$ cat src/rtl/cpu_ctrl_pkg.sv
// Shared types and constants for the hard-wired T-state control sequencer.
package cpu_ctrl_pkg;

  typedef enum logic [3:0] {
    StIdle = 4'd0,
    StT0   = 4'd1,
    StT1   = 4'd2,
    StT2   = 4'd3,
    StT3   = 4'd4,
    StT4   = 4'd5,
    StT5   = 4'd6,
    StT6   = 4'd7,
    StHalt = 4'd8
  } state_e;

  localparam logic [4:0] OpAdd  = 5'b00000;
  localparam logic [4:0] OpSub  = 5'b00001;
  localparam logic [4:0] OpAnd  = 5'b00010;
  localparam logic [4:0] OpSll  = 5'b00011;
  localparam logic [4:0] OpSrl  = 5'b00100;
  localparam logic [4:0] OpSra  = 5'b00101;
  localparam logic [4:0] OpOr   = 5'b00110;
  localparam logic [4:0] OpRor  = 5'b00111;
  localparam logic [4:0] OpRol  = 5'b01000;
  localparam logic [4:0] OpMul  = 5'b01001;
  localparam logic [4:0] OpDiv  = 5'b01010;
  localparam logic [4:0] OpNeg  = 5'b01011;
  localparam logic [4:0] OpNot  = 5'b01100;
  localparam logic [4:0] OpNop  = 5'b01101;
  localparam logic [4:0] OpHalt = 5'b01110;

  localparam int unsigned OpcodeMsb = 31;
  localparam int unsigned OpcodeLsb = 27;
  localparam int unsigned RaMsb     = 26;
  localparam int unsigned RaLsb     = 23;
  localparam int unsigned RbMsb     = 22;
  localparam int unsigned RbLsb     = 19;
  localparam int unsigned RcMsb     = 18;
  localparam int unsigned RcLsb     = 15;

  function automatic logic [15:0] reg_onehot(input logic [3:0] idx);
    return 16'(1) << idx;
  endfunction

endpackage

$ cat src/rtl/ir_field_decoder.sv
// Combinational IR decode: one-hot register selects and instruction class flags.
module ir_field_decoder
  import cpu_ctrl_pkg::*;
(
  input  logic [31:0] ir_i,
  output logic [15:0] ra_oh_o,
  output logic [15:0] rb_oh_o,
  output logic [15:0] rc_oh_o,
  output logic        is_unary_o,
  output logic        is_muldiv_o,
  output logic        is_nop_o,
  output logic        is_halt_o
);

  logic [4:0] opcode;
  logic       unused_ir;

  assign opcode    = ir_i[OpcodeMsb:OpcodeLsb];
  assign unused_ir = ^ir_i[RcLsb-1:0];

  assign ra_oh_o = reg_onehot(ir_i[RaMsb:RaLsb]);
  assign rb_oh_o = reg_onehot(ir_i[RbMsb:RbLsb]);
  assign rc_oh_o = reg_onehot(ir_i[RcMsb:RcLsb]);

  always_comb begin
    is_unary_o  = 1'b0;
    is_muldiv_o = 1'b0;
    is_nop_o    = 1'b0;
    is_halt_o   = 1'b0;
    case (opcode)
      OpAdd, OpSub, OpAnd, OpSll, OpSrl, OpSra, OpOr, OpRor, OpRol: ;
      OpMul, OpDiv: is_muldiv_o = 1'b1;
      OpNeg, OpNot: is_unary_o  = 1'b1;
      OpHalt:       is_halt_o   = 1'b1;
      OpNop:        is_nop_o    = 1'b1;
      // Undefined opcodes fall through as NOP.
      default:      is_nop_o    = 1'b1;
    endcase
  end

endmodule

$ cat src/rtl/control_sequencer.sv
// Hard-wired T-state sequencer driving the data_path strobes (fetch + register ALU ops).
// Optional INSTR_COUNT_EN adds a retired-instruction counter output.
module control_sequencer
  import cpu_ctrl_pkg::*;
#(
  parameter int unsigned MEM_WAIT = 0
) (
  input  logic        Clock,
  input  logic        clear,
  input  logic        run,
  input  logic [31:0] IR,
  output logic        PCout,
  output logic        MDRout,
  output logic        Zlowout,
  output logic        Zhighout,
  output logic        MARin,
  output logic        PCin,
  output logic        IRin,
  output logic        Yin,
  output logic        MDRin,
  output logic        HIin,
  output logic        LOin,
  output logic        Zlowin,
  output logic        ZHighin,
  output logic        IncPC,
  output logic        Read,
  output logic [4:0]  op,
  output logic [15:0] Rout,
  output logic [15:0] Rin,
  output logic        busy,
  output logic        done,
  output logic        halted
`ifdef INSTR_COUNT_EN
  ,
  output logic [31:0] instr_count
`endif
);

  localparam logic [3:0] WaitLast = 4'(MEM_WAIT);

  state_e      state_q, state_d;
  logic [3:0]  wait_q, wait_d;
  logic [15:0] ra_oh, rb_oh, rc_oh;
  logic        is_unary, is_muldiv, is_nop, is_halt;
  state_e      after_done;

  ir_field_decoder u_ir_field_decoder (
    .ir_i        (IR),
    .ra_oh_o     (ra_oh),
    .rb_oh_o     (rb_oh),
    .rc_oh_o     (rc_oh),
    .is_unary_o  (is_unary),
    .is_muldiv_o (is_muldiv),
    .is_nop_o    (is_nop),
    .is_halt_o   (is_halt)
  );

  always_ff @(posedge Clock) begin
    if (clear) begin
      state_q <= StIdle;
      wait_q  <= '0;
    end else begin
      state_q <= state_d;
      wait_q  <= wait_d;
    end
  end

  assign after_done = run ? StT0 : StIdle;

  always_comb begin
    state_d = state_q;
    wait_d  = wait_q;
    case (state_q)
      StIdle: if (run) state_d = StT0;
      StT0:   state_d = StT1;
      StT1: begin
        if (wait_q == WaitLast) begin
          state_d = StT2;
          wait_d  = '0;
        end else begin
          wait_d = wait_q + 4'd1;
        end
      end
      StT2: state_d = StT3;
      StT3: begin
        if (is_halt)     state_d = StHalt;
        else if (is_nop) state_d = after_done;
        else             state_d = StT4;
      end
      StT4:   state_d = StT5;
      StT5:   state_d = is_muldiv ? StT6 : after_done;
      StT6:   state_d = after_done;
      StHalt: state_d = StHalt;
      default: state_d = StIdle;
    endcase
  end

  // Moore decode: strobes depend on state (and the stable IR from T3 on) only.
  always_comb begin
    PCout    = 1'b0;
    MDRout   = 1'b0;
    Zlowout  = 1'b0;
    Zhighout = 1'b0;
    MARin    = 1'b0;
    PCin     = 1'b0;
    IRin     = 1'b0;
    Yin      = 1'b0;
    MDRin    = 1'b0;
    HIin     = 1'b0;
    LOin     = 1'b0;
    Zlowin   = 1'b0;
    ZHighin  = 1'b0;
    IncPC    = 1'b0;
    Read     = 1'b0;
    op       = 5'b00000;
    Rout     = '0;
    Rin      = '0;
    done     = 1'b0;
    busy     = (state_q != StIdle) && (state_q != StHalt);
    halted   = (state_q == StHalt);
    case (state_q)
      StT0: begin
        PCout  = 1'b1;
        MARin  = 1'b1;
        IncPC  = 1'b1;
        Zlowin = 1'b1;
      end
      StT1: begin
        Zlowout = 1'b1;
        Read    = 1'b1;
        MDRin   = 1'b1;
        PCin    = (wait_q == WaitLast);
      end
      StT2: begin
        MDRout = 1'b1;
        IRin   = 1'b1;
      end
      StT3: begin
        if (is_nop) begin
          done = 1'b1;
        end else if (!is_halt) begin
          Rout = rb_oh;
          Yin  = 1'b1;
        end
      end
      StT4: begin
        Rout    = is_unary ? 16'h0000 : rc_oh;
        op      = IR[OpcodeMsb:OpcodeLsb];
        Zlowin  = 1'b1;
        ZHighin = is_muldiv;
      end
      StT5: begin
        Zlowout = 1'b1;
        if (is_muldiv) begin
          LOin = 1'b1;
        end else begin
          Rin  = ra_oh;
          done = 1'b1;
        end
      end
      StT6: begin
        Zhighout = 1'b1;
        HIin     = 1'b1;
        done     = 1'b1;
      end
      default: ;
    endcase
  end

`ifdef INSTR_COUNT_EN
  logic [31:0] count_q;

  always_ff @(posedge Clock) begin
    if (clear)     count_q <= '0;
    else if (done) count_q <= count_q + 32'd1;
  end

  assign instr_count = count_q;
`endif

  assert property (@(posedge Clock) disable iff (clear)
    $onehot0(Rout) && $onehot0(Rin) && $onehot0({PCout, MDRout, Zlowout, Zhighout, |Rout}));

endmodule

$ cat config.mk
export PLATFORM = asap7
export DESIGN_NAME = control_sequencer
export DESIGN_NICKNAME = d
export VERILOG_FILES = /design/src/rtl/cpu_ctrl_pkg.sv /design/src/rtl/ir_field_decoder.sv /design/src/rtl/control_sequencer.sv
export SDC_FILE = /design/constraint.sdc
export NUM_CORES = 1
export LEC_CHECK = 0
export BUFFER_PORTS_ARGS = -buffer_cell BUFx2_ASAP7_75t_R
export CAP_MARGIN = 15
export CORE_ASPECT_RATIO = 1.75
export CORE_MARGIN = 2.5
export CORE_UTILIZATION = 49
export CORNER = TC
export DETAILED_ROUTE_END_ITERATION = 16
export PLACE_DENSITY = 0.88
export SLEW_MARGIN = 20
export SYNTH_ARGS = -nofsm -noshare
export SYNTH_HDL_FRONTEND = slang
export SYNTH_HIERARCHICAL = 1
export SYNTH_MINIMUM_KEEP_SIZE = 0
export SYNTH_SLANG_ARGS = --single-unit
$ cat constraint.sdc
# times in ps, capacitances in fF
create_clock -name Clock -period 285 [get_ports Clock]
set_input_delay 0 -clock Clock [delete_from_list [all_inputs] [get_ports Clock]]
set_output_delay 0 -clock Clock [all_outputs]
set_load 1 [all_outputs]
==> metrics.md, run 1 <==
| Metric | Value |
|---|---|
| Synth unique cells | 29 |
| M3 WL post-DR | 310 microns |
| Status | completed |
| Design Power | 0.113 mW |
| GRT overflow | 0 |
| Die area | 145 sq um |
| Largest net degree at the start of global routing | 24 |
| Reg clk slew, reported paths | 16 ps |
| Diode count | 0 |
| Die height | 14.1 microns |
| Drt pass-1 iters | 4 |
| Seq/Total Area, Yosys | 9.96% |
| Pwr Density | 3980 nW/um^2 |
| DRT M2 WL | 201 microns |
| Final setup vio count | 0 |
| First-pass GRT wire length | 967 microns |
| Clock sink count | 8 |
| Finished Layout Cells | 345 |
| Clk_skew | 1.65 ps |
| Final setup TNS | 0 ps |
| Die X | 10.2 microns |
| Compound-Gate Fraction of Synth Area | 12.1% |
| Main combinational cell family by area after synthesis | simple AND/OR/NAND/NOR gates |
| CP endpoint kind | output pin |
| Mapped Avg Cell Area | 0.106 sq um |
| Routability cong. | 0.546 |
| Most common cell after layout, fill and taps aside | BUFx2 |
| Worst path arrival time | 274 ps |
| Share of layout cells above drive strength 1 | 67.4% |
| Post-Syn Area | 23.4 sq um |
| XOR/XNOR share of the synthesized area | 1.37% |
| # DRC | 0 |
| GR Util All Layers | 5.08% |
| Rel. slew slack | 68.0% |
| Max-slew violation count | 0 |
| Seq cells post-synth | 8 |
| Yosys Warn Count | 33 |
| Via density | 6.09 |
| Worst Path Class, Setup | reg -> out |
| Clock buffer depth | 2 |
| Crit start category | register |
| RSZ-0062 raised after global routing | false |
| Syn Nets | 257 |
| Worst hold path class | in -> reg |
| IO Port Bufs | 74 |
| I/O pin count | 90 |
| Fin crit period | 274 ps |
| Layout overhead on the synthesized area | 21.2% |
| Number of routed nets with antenna violations | 0 |
| Initial cell density of the core | 50.7% |
| Slew of the pin with the lowest slew margin | 102 ps |
| Nets | 316 |
| CTS Buf Count | 3 |
| Final Routed Wirelength | 654 microns |
| Cell Rows | 33 |
| Peak VDD IR | 2.87 mV |
| Max-Cap Viols | 0 |
| Most frequent cells in the layout | BUFx2, AND2x2, AND3x1 |
| Cells after Synth | 222 |
| # fillers | 276 |
| Placed insts | 339 |
| FFs w/ async S/R, synth | 0% |
| Dominant synthesized flop cell | DFFHQNx1 |
| Fmax | 3.64 GHz |
| Crit path max fanout | 11 |
| WL per Instance | 1.90 microns |
| TritonCTS clock tree | done |
| H-tree levels | 1 |
| Adder-cell share of the synthesized area | 0% |
| Via count | 2101 |
| Tcrit/Tclk final | 96.3% |
| Static Leak | 31.4 nW |
| Final Hold Viols | 0 |
| Core area | 46.2 sq um |
| Design Area, Final | 28.4 sq um |
| Cell Area, Placed | 27.9 sq um |
| WHS | 7.37 ps |
| CP required | 285 ps |
| Simple-Gate Fraction of Synth Area | 56.8% |
| Root buffer cell | BUFx2 |
| DPL Wire Length | 550 microns |
| WL M4 | 99 microns |
| Iteration-0 DRC Markers | 53 |
| Number of global-route vias before repair | 2052 |
| Worst skew pair latency | 37 ps |
[worst paths after layout]
kind                           start                       to  slack [ps]  cells after the start
min reg2reg   wait_q[2]$_SDFFE_PP0P_   wait_q[2]$_SDFFE_PP0P_          69                      2
max reg2reg  state_q[0]$_SDFFE_PP0P_  state_q[2]$_SDFFE_PP0P_          41                      4
max          state_q[0]$_SDFFE_PP0P_                  Rout[1]          11                      4
min                            clear  state_q[1]$_SDFFE_PP0P_           7                      4
[metal layers]
metal  track usage [%]  part of all wire, %
M2                7.97                   31
M3                10.7                   47
M4                3.78                   15
M5                2.29                  6.6
M6                   0                    0
M7                   0                    0
[layout make-up]
class | instances | area [sq um] | area share, %
inverter | 25 | 1.49 | 5.24
sequential | 8 | 2.36 | 8.32
clock buffer | 3 | 0.219 | 0.770
multi-input combinational | 164 | 16.6 | 58.3
tap | 66 | 1.92 | 6.78
timing repair buffer | 79 | 5.85 | 20.6
[stage by stage]
stage | setup WS [ps] | util, %
after detailed placement | 38.5 | 60.3
final | 10.6 | 61.5
after CTS | 1.53 | 61.0
after global placement | 38.9 | 60.3
after global routing | 0.679 | 61.5
after floorplan | 68.6 | -
[sequential cells by signal, summed over array words and instances (netlist names)]
name and count:
state_q 4, wait_q 4
[logic make-up after synthesis]
group | Yosys count
XOR/XNOR | 2
flip-flops | 8
AO/OA/AOI/OAI | 24
AND/OR/NAND/NOR | 137
buffers and inverters | 51
[Yosys cell counts (2+ instances only)]
| cell | instances | area [sq um] |
|---|---|---|
| OR4x1 | 3 | 0.306 |
| AO32x1 | 7 | 0.816 |
| AND2x4 | 14 | 2.04 |
| BUFx2 | 8 | 0.583 |
| AND4x2 | 3 | 0.350 |
| AND3x1 | 34 | 2.97 |
| INVx1 | 12 | 0.525 |
| XOR2x2 | 2 | 0.321 |
| INVx3 | 12 | 0.875 |
| AND3x2 | 12 | 1.22 |
| AND4x1 | 8 | 0.816 |
| AO32x2 | 9 | 1.18 |
| DFFHQNx1 | 8 | 2.33 |
| AOI21x1 | 2 | 0.233 |
| AO21x1 | 2 | 0.175 |
| NAND2x1 | 4 | 0.350 |
| OR3x1 | 3 | 0.262 |
| BUFx6f | 14 | 2.04 |
| OA21x2 | 3 | 0.306 |
| NOR2x1 | 8 | 0.700 |
| BUFx3 | 3 | 0.262 |
| AND2x2 | 44 | 3.85 |
[repair_timing]
item | CTS | global route
setup endpoints to repair | 0 | 22
gates resized for setup | 0 | 3
hold buffers | 1 | 0
endpoints found under the hold margin | 5 | 0
setup buffers | 0 | 1
[report_power, final]
part           switching (mW)  internal [mW]
combinational          0.0280         0.0261
sequential            0.00224         0.0348
clock                  0.0112         0.0108
[worst max-delay path, cell delays in order (launching register included)]
cell	delay [ps]
DFFHQNx2	77
INVx1	38
AND4x1	68
AO32x1	33
BUFx2	21
Note: power is estimated with default switching activity, not from simulation.
==> run 2: changes to the inputs <==
--- a/config.mk
+++ b/config.mk
@@ -5,11 +5,12 @@
 export SDC_FILE = /design/constraint.sdc
 export NUM_CORES = 1
 export LEC_CHECK = 0
+export ABC_AREA = 1
 export BUFFER_PORTS_ARGS = -buffer_cell BUFx2_ASAP7_75t_R
 export CAP_MARGIN = 15
 export CORE_ASPECT_RATIO = 1.75
 export CORE_MARGIN = 2.5
-export CORE_UTILIZATION = 49
+export CORE_UTILIZATION = 50
 export CORNER = TC
 export DETAILED_ROUTE_END_ITERATION = 16
 export PLACE_DENSITY = 0.88
==> metrics.md, run 2 <==
| Metric | Value |
|---|---|
| GRT overflow | 0 (unchanged) |
| Tcrit/Tclk final | 96.4% (was 96.3%) |
| Crit path max fanout | 16 (was 11) |
| Via density | 6.01 (was 6.09) |
| Synth area leaders | AND4x1, NAND2x1, DFFHQNx1, OAI21x1, AND3x1 (was AND2x2, AND3x1, DFFHQNx1, AND2x4, BUFx6f) |
| Max-slew violation count | 0 (unchanged) |
| Fin crit period | 275 ps (was 274 ps) |
| Pwr Density | 4410 nW/um^2 (was 3980 nW/um^2) |
| Cell taking the most area after synthesis | AND4x1 (was AND2x2) |
| FFs w/ async S/R, synth | 0% (unchanged) |
| R2R Path End | wait_q[1]$_SDFFE_PP0P_ (was state_q[2]$_SDFFE_PP0P_) |
| CP endpoint kind | output pin (unchanged) |
| Dominant synthesized flop cell | DFFHQNx1 (unchanged) |
| Initial cell density of the core | 51.8% (was 50.7%) |
| CTS Buf Count | 3 (unchanged) |
| Main combinational cell family by area after synthesis | simple AND/OR/NAND/NOR gates (unchanged) |
| Most common cell after layout, fill and taps aside | BUFx2 (unchanged) |
| CP max stage delay | 76 ps (was 77 ps) |
| Die height | 14.4 microns (was 14.1 microns) |
| Worst Setup Slack, final | 10.3 ps (was 10.6 ps) |
| Simple-Gate Fraction of Synth Area | 58.4% (was 56.8%) |
| Share of layout cells above drive strength 1 | 43.7% (was 67.4%) |
| Layout overhead on the synthesized area | 27.3% (was 21.2%) |
| Clk_skew | 2.40 ps (was 1.65 ps) |
| CP required | 285 ps (about the same) |
| Drt pass-1 iters | 4 (unchanged) |
| Worst Path Class, Setup | reg -> out (unchanged) |
| Worst Reg-to-Reg Cells | 7 (was 4) |
| CP Depth | 7 (was 4) |
| Place WS | 26.2 ps (was 38.5 ps) |
| I/O pin count | 90 (unchanged) |
| TritonCTS clock tree | done (unchanged) |
| Final Routed Wirelength | 701 microns (was 654 microns) |
| Final core utilization | 65.9% (was 61.5%) |
| GR Util All Layers | 5.44% (was 5.08%) |
| Final setup vio count | 0 (unchanged) |
| Status | completed (unchanged) |
| Reg2Reg Setup Slack | 49 ps (was 41 ps) |
| Crit path from | state_q[0]$_SDFFE_PP0P_ (unchanged) |
| WHS | 4.86 ps (was 7.37 ps) |
| First-pass GRT wire length | 1100 microns (was 967 microns) |
| Root buffer cell | BUFx2 (unchanged) |
| Cell family with most CP delay | simple AND/OR/NAND/NOR gates (was flip-flops) |
| Crit path cell chain | INVx4 > NAND2x2 > NOR2x2 > AND2x6 > NAND2x1 > OAI21x1 > BUFx2 (was INVx1 > AND4x1 > AO32x1 > BUFx2) |
| Clock sink count | 8 (unchanged) |
| # DRC | 0 (unchanged) |
| Die X | 10.4 microns (was 10.2 microns) |
| Most frequent cell after synthesis | AND4x1 (was AND2x2) |
| Synth top cells by count | AND4x1, INVx1, NAND2x1, AND3x1 (was AND2x2, AND3x1, AND2x4, BUFx6f) |
| Final setup TNS | 0 ps (unchanged) |
| Nets | 362 (was 316) |
| Number of global-route vias before repair | 2369 (was 2052) |
| Iteration-0 DRC Markers | 168 (was 53) |
| Cells after Synth | 258 (was 222) |
| Clock buffer depth | 2 (unchanged) |
| Yosys Warn Count | 33 (unchanged) |
| Number of routed nets with antenna violations | 0 (unchanged) |
| Max-Cap Viols | 0 (unchanged) |
| DPL Wire Length | 598 microns (was 550 microns) |
| Mapped Avg Cell Area | 0.0984 sq um (was 0.106 sq um) |
| RSZ-0062 raised after global routing | false (unchanged) |
| Cell Rows | 34 (was 33) |
| Adder-cell share of the synthesized area | 0% (unchanged) |
| Post-Syn Area | 25.4 sq um (was 23.4 sq um) |
| Worst hold path class | in -> reg (unchanged) |
| Diode count | 0 (unchanged) |
| WL per Instance | 1.78 microns (was 1.90 microns) |
| Largest net degree at the start of global routing | 19 (was 24) |
| Crit path to | Rout[10] (was Rout[1]) |
| Largest regs | state_q x4, wait_q x4 (unchanged) |
| IO Port Bufs | 74 (unchanged) |
| Syn Nets | 293 (was 257) |
| Compound-Gate Fraction of Synth Area | 15.2% (was 12.1%) |
| Fmax | 3.64 GHz (about the same) |
| Reg clk slew, reported paths | 16 ps (about the same) |
| Most frequent cells in the layout | BUFx2, AND4x1, INVx1 (was BUFx2, AND2x2, AND3x1) |
| Crit start category | register (unchanged) |
| Worst skew pair latency | 38 ps (was 37 ps) |
| Rel. slew slack | 78.6% (was 68.0%) |
| Slowest cell on crit path | DFFHQNx2 (unchanged) |
| Core area | 49.1 sq um (was 46.2 sq um) |
| Top cell type's share of synthesized area | 19.3% (was 16.4%) |
| H-tree levels | 1 (unchanged) |
| Hold depth | 5 (was 4) |
| Die area | 150 sq um (was 145 sq um) |
| Final Hold Viols | 0 (unchanged) |
| XOR/XNOR share of the synthesized area | 0% (was 1.37%) |
| Via count | 2363 (was 2101) |
| Slew of the pin with the lowest slew margin | 68.5 ps (was 102 ps) |
| Worst path arrival time | 275 ps (was 274 ps) |
| Static Leak | 31.7 nW (was 31.4 nW) |
| Seq cells post-synth | 8 (unchanged) |
| Seq/Total Area, Yosys | 9.18% (was 9.96%) |
| RR Startpoint | state_q[1]$_SDFFE_PP0P_ (was state_q[0]$_SDFFE_PP0P_) |
| Routability cong. | 0.557 (was 0.546) |
| Synth unique cells | 24 (was 29) |
| Peak VDD IR | 2.40 mV (was 2.87 mV) |
| Buf/Inv on CP | 2 (unchanged) |
## run 2: cell types whose count changed in the layout (fill, tap and decap cells not counted), sizes merged, moves of 20 or more
cell | previous run | this run
AND4 | 12 | 48
AND3 | 46 | 22
OAI21 | 0 | 20
AND2 | 58 | 11
NAND2 | 4 | 35
INV | 25 | 49
## run 2: kinds of logic (layout without fill, tap and decap cells)
group	after synthesis	count (layout)
AOI/OAI and AO/OA	34	34
and+or+nand+nor	145	145
buffers and inverters	71	138
DFF	8	8
## run 2: repair_timing
item                                   CTS  global route
endpoints found under the hold margin    5             0
setup buffers                            2             6
resized for setup                        3             2
pin swaps                                1             0
gates cloned                             0             0
setup endpoints to repair               17            16
hold buffers                             3             0
## run 2: layout make-up
class                           count  area [sq um]
Sequential cell                     8          2.39
Fill cell                         289          16.7
Multi-Input combinational cell    179          18.7
Clock buffer                        3         0.219
Timing Repair Buffer               86          6.52
Tap cell                           68          1.98
Inverter                           49          2.52
## run 2: worst min-delay path: stages
cell and delay (ps):
BUFx2 17, NAND3x1 15, NAND2x1 10, NOR2x1 9, NOR2x1 8
## run 2: how the worst min path moves through the flow
stage                     startpoint                      end  slack, ps
after global routing             run  state_q[0]$_SDFFE_PP0P_          7
after floorplan               IR[27]                    op[0]         17
after global placement         clear   wait_q[3]$_SDFFE_PP0P_         25
after detailed placement       clear  state_q[2]$_SDFFE_PP0P_         26
after CTS                        run  state_q[0]$_SDFFE_PP0P_          6
final                            run  state_q[0]$_SDFFE_PP0P_          5
## run 2: power breakdown
group	switching, mW	internal, mW	total [mW]	leakage [nW]
Sequential	0.00437	0.0374	0.0418	1.98
Clock	0.0112	0.0108	0.0220	0.205
Combinational	0.0488	0.0300	0.0788	29.5
## run 2: metal layers
layer	part of all wire [%]	global-route usage [%]	wire, microns	vias to the layer above
M2	26	7.98	180	1188
M3	55	12.6	389	135
M5	7.0	2.09	49	0
M6	0	0	0	0
M4	12	3.53	81	44
M1	-	-	-	996
M7	0	0	0	-
## run 2: metrics by stage
| stage | total power [mW] | cell area, sq um | instances |
|---|---|---|---|
| floorplan | 0.102 | 25.4 | 258 |
| global placement | 0.115 | 31.0 | 379 |
| detailed placement | 0.116 | 31.0 | 379 |
| CTS | 0.138 | 31.7 | 387 |
| global route | 0.148 | 32.3 | 393 |
| finish | 0.143 | 32.3 | 393 |
==> run 3: changes to the inputs <==
--- a/config.mk
+++ b/config.mk
@@ -13,6 +13,7 @@
 export CORE_UTILIZATION = 50
 export CORNER = TC
 export DETAILED_ROUTE_END_ITERATION = 16
+export GPL_TIMING_DRIVEN = 0
 export PLACE_DENSITY = 0.88
 export SLEW_MARGIN = 20
 export SYNTH_ARGS = -nofsm -noshare
==> metrics.md, run 3 (synthesis gave the netlist of run 2 again) <==
| Metric | Value |
|---|---|
| Status | completed (unchanged) |
| Most common cell after layout, fill and taps aside | BUFx2 (unchanged) |
| Tcrit/Tclk final | 98.4% (was 96.4%) |
| Worst path arrival time | 280 ps (was 275 ps) |
| Via count | 2456 (was 2363) |
| Reg clk slew, reported paths | 17 ps (was 16 ps) |
| WHS | 9.24 ps (was 4.86 ps) |
| CP required | 285 ps (about the same) |
| Place WS | 21.5 ps (was 26.2 ps) |
| Max-slew violation count | 0 (unchanged) |
| Cell Rows | 34 (unchanged) |
| First-pass GRT wire length | 1100 microns (about the same) |
| Peak VDD IR | 3.01 mV (was 2.40 mV) |
| Final Routed Wirelength | 733 microns (was 701 microns) |
| Clock sink count | 8 (unchanged) |
| Number of global-route vias before repair | 2348 (was 2369) |
| Routability cong. | 0.570 (was 0.557) |
| Clk_skew | 2.41 ps (was 2.40 ps) |
| # DRC | 0 (unchanged) |
| CTS Buf Count | 3 (unchanged) |
| CP endpoint kind | output pin (unchanged) |
| Reg2Reg Setup Slack | 50 ps (was 49 ps) |
| Slowest cell on crit path | DFFHQNx2 (unchanged) |
| Design Area, Final | 33.3 sq um (was 32.3 sq um) |
| Number of routed nets with antenna violations | 0 (unchanged) |
| Crit start category | register (unchanged) |
| GRT overflow | 0 (unchanged) |
| Worst hold path class | in -> reg (unchanged) |
| Pwr Density | 4460 nW/um^2 (was 4410 nW/um^2) |
| Root buffer cell | BUFx2 (unchanged) |
| Final Hold Viols | 0 (unchanged) |
| Most frequent cells in the layout | BUFx2, AND4x1, INVx1 (unchanged) |
| Crit path to | Rout[12] (was Rout[10]) |
| Fin crit period | 280 ps (was 275 ps) |
| DPL Wire Length | 608 microns (was 598 microns) |
| Slew of the pin with the lowest slew margin | 62.7 ps (was 68.5 ps) |
| Largest regs | state_q x4, wait_q x4 (unchanged) |
| Worst Setup Slack, final | 4.54 ps (was 10.3 ps) |
| Max-Cap Viols | 0 (unchanged) |
| Die X | 10.4 microns (unchanged) |
| WL per Instance | 1.82 microns (was 1.78 microns) |
| GR Util All Layers | 5.52% (was 5.44%) |
| I/O pin count | 90 (unchanged) |
| Fmax | 3.57 GHz (was 3.64 GHz) |
| Static Leak | 33.7 nW (was 31.7 nW) |
| Die height | 14.4 microns (unchanged) |
| Share of layout cells above drive strength 1 | 45.2% (was 43.7%) |
| Final setup TNS | 0 ps (unchanged) |
| Via density | 6.11 (was 6.01) |
| Drt pass-1 iters | 3 (was 4) |
| Crit path max fanout | 10 (was 16) |
| Cell Area, Placed | 31.8 sq um (was 31.0 sq um) |
| RR Startpoint | state_q[3]$_SDFFE_PP0P_ (was state_q[1]$_SDFFE_PP0P_) |
| Worst Reg-to-Reg Cells | 6 (was 7) |
| Core area | 49.1 sq um (unchanged) |
| Rel. slew slack | 80.4% (was 78.6%) |
| Initial cell density of the core | 51.8% (unchanged) |
| Die area | 150 sq um (unchanged) |
| Diode count | 0 (unchanged) |
| Clock buffer depth | 2 (unchanged) |
| Nets | 371 (was 362) |
| Crit path cell chain | INVx4 > NAND2x2 > NOR2x2 > AND2x4 > BUFx12f > NAND2x1 > OAI21x1 > BUFx2 (was INVx4 > NAND2x2 > NOR2x2 > AND2x6 > NAND2x1 > OAI21x1 > BUFx2) |
| Worst Path Class, Setup | reg -> out (unchanged) |
| IO Port Bufs | 61 (was 74) |
| TritonCTS clock tree | done (unchanged) |
| Largest net degree at the start of global routing | 11 (was 19) |
| Layout overhead on the synthesized area | 31.1% (was 27.3%) |
| R2R Path End | state_q[0]$_SDFFE_PP0P_ (was wait_q[1]$_SDFFE_PP0P_) |
| Final setup vio count | 0 (unchanged) |
| Iteration-0 DRC Markers | 80 (was 168) |
| CP max stage delay | 70 ps (was 76 ps) |
| Worst skew pair latency | 38 ps (about the same) |
| H-tree levels | 1 (unchanged) |
| Crit path from | state_q[0]$_SDFFE_PP0P_ (unchanged) |
-- run 3: cell types whose count changed in the layout (fill, tap and decap cells not counted), sizes merged --
cell,delta
BUF,+9
-- run 3: per-stage QoR --
stage	cells	utilization, %	power, mW
5_1_grt	402	67.8	0.154
6_report	402	67.8	0.148
3_5_place_dp	387	64.9	0.119
3_3_place_gp	387	64.9	0.118
4_1_cts	398	67.0	0.145
2_1_floorplan	258	-	0.102
-- run 3: layout make-up --
class | count | area [sq um]
timing repair buffer | 73 | 5.63
inverter | 49 | 2.52
tap | 68 | 1.98
buffer | 22 | 1.87
fill | 275 | 15.8
multi-input combinational | 179 | 18.7
clock buffer | 3 | 0.219
sequential | 8 | 2.39
-- run 3: how the worst min path moves through the flow --
stage,end,startpoint,depth (start not counted)
after floorplan,op[0],IR[27],1
after global placement,state_q[2]$_SDFFE_PP0P_,clear,2
after detailed placement,state_q[2]$_SDFFE_PP0P_,clear,2
after CTS,state_q[0]$_SDFFE_PP0P_,run,5
after global routing,state_q[0]$_SDFFE_PP0P_,run,5
final,state_q[0]$_SDFFE_PP0P_,run,5
-- run 3: power by group --
group,internal (mW),switching (mW)
combinational,0.0335,0.0521
sequential,0.0374,0.00326
clock,0.0108,0.0114
total,0.0816,0.0668
-- run 3: layer usage --
| layer | wire (microns) | vias to the layer above | track usage (%) |
|---|---|---|---|
| M1 | - | 1014 | - |
| M2 | 189 | 1261 | 7.82 |
| M3 | 413 | 133 | 13.3 |
| M4 | 82 | 48 | 3.38 |
| M5 | 47 | 0 | 2.01 |
| M6 | 0 | 0 | 0 |
| M7 | 0 | - | 0 |
-- run 3: timing repair --
| item | 4_1_cts | 5_1_grt |
|---|---|---|
| setup buffers | 5 | 4 |
| endpoints found under the setup margin | 12 | 9 |
| hold buffers | 3 | 0 |
| pin swaps | 1 | 1 |
| endpoints found under the hold margin | 4 | 0 |
| gates cloned | 0 | 0 |
| gates resized for setup | 4 | 0 |
-- run 3: worst max-delay path, delay by kind of cell, from the launching register on --
kind                   cells  cell delay (ps)
buffers and inverters      3               59
AOI/OAI and AO/OA          1               13
and+or+nand+nor            4               95
DFF                        1               70
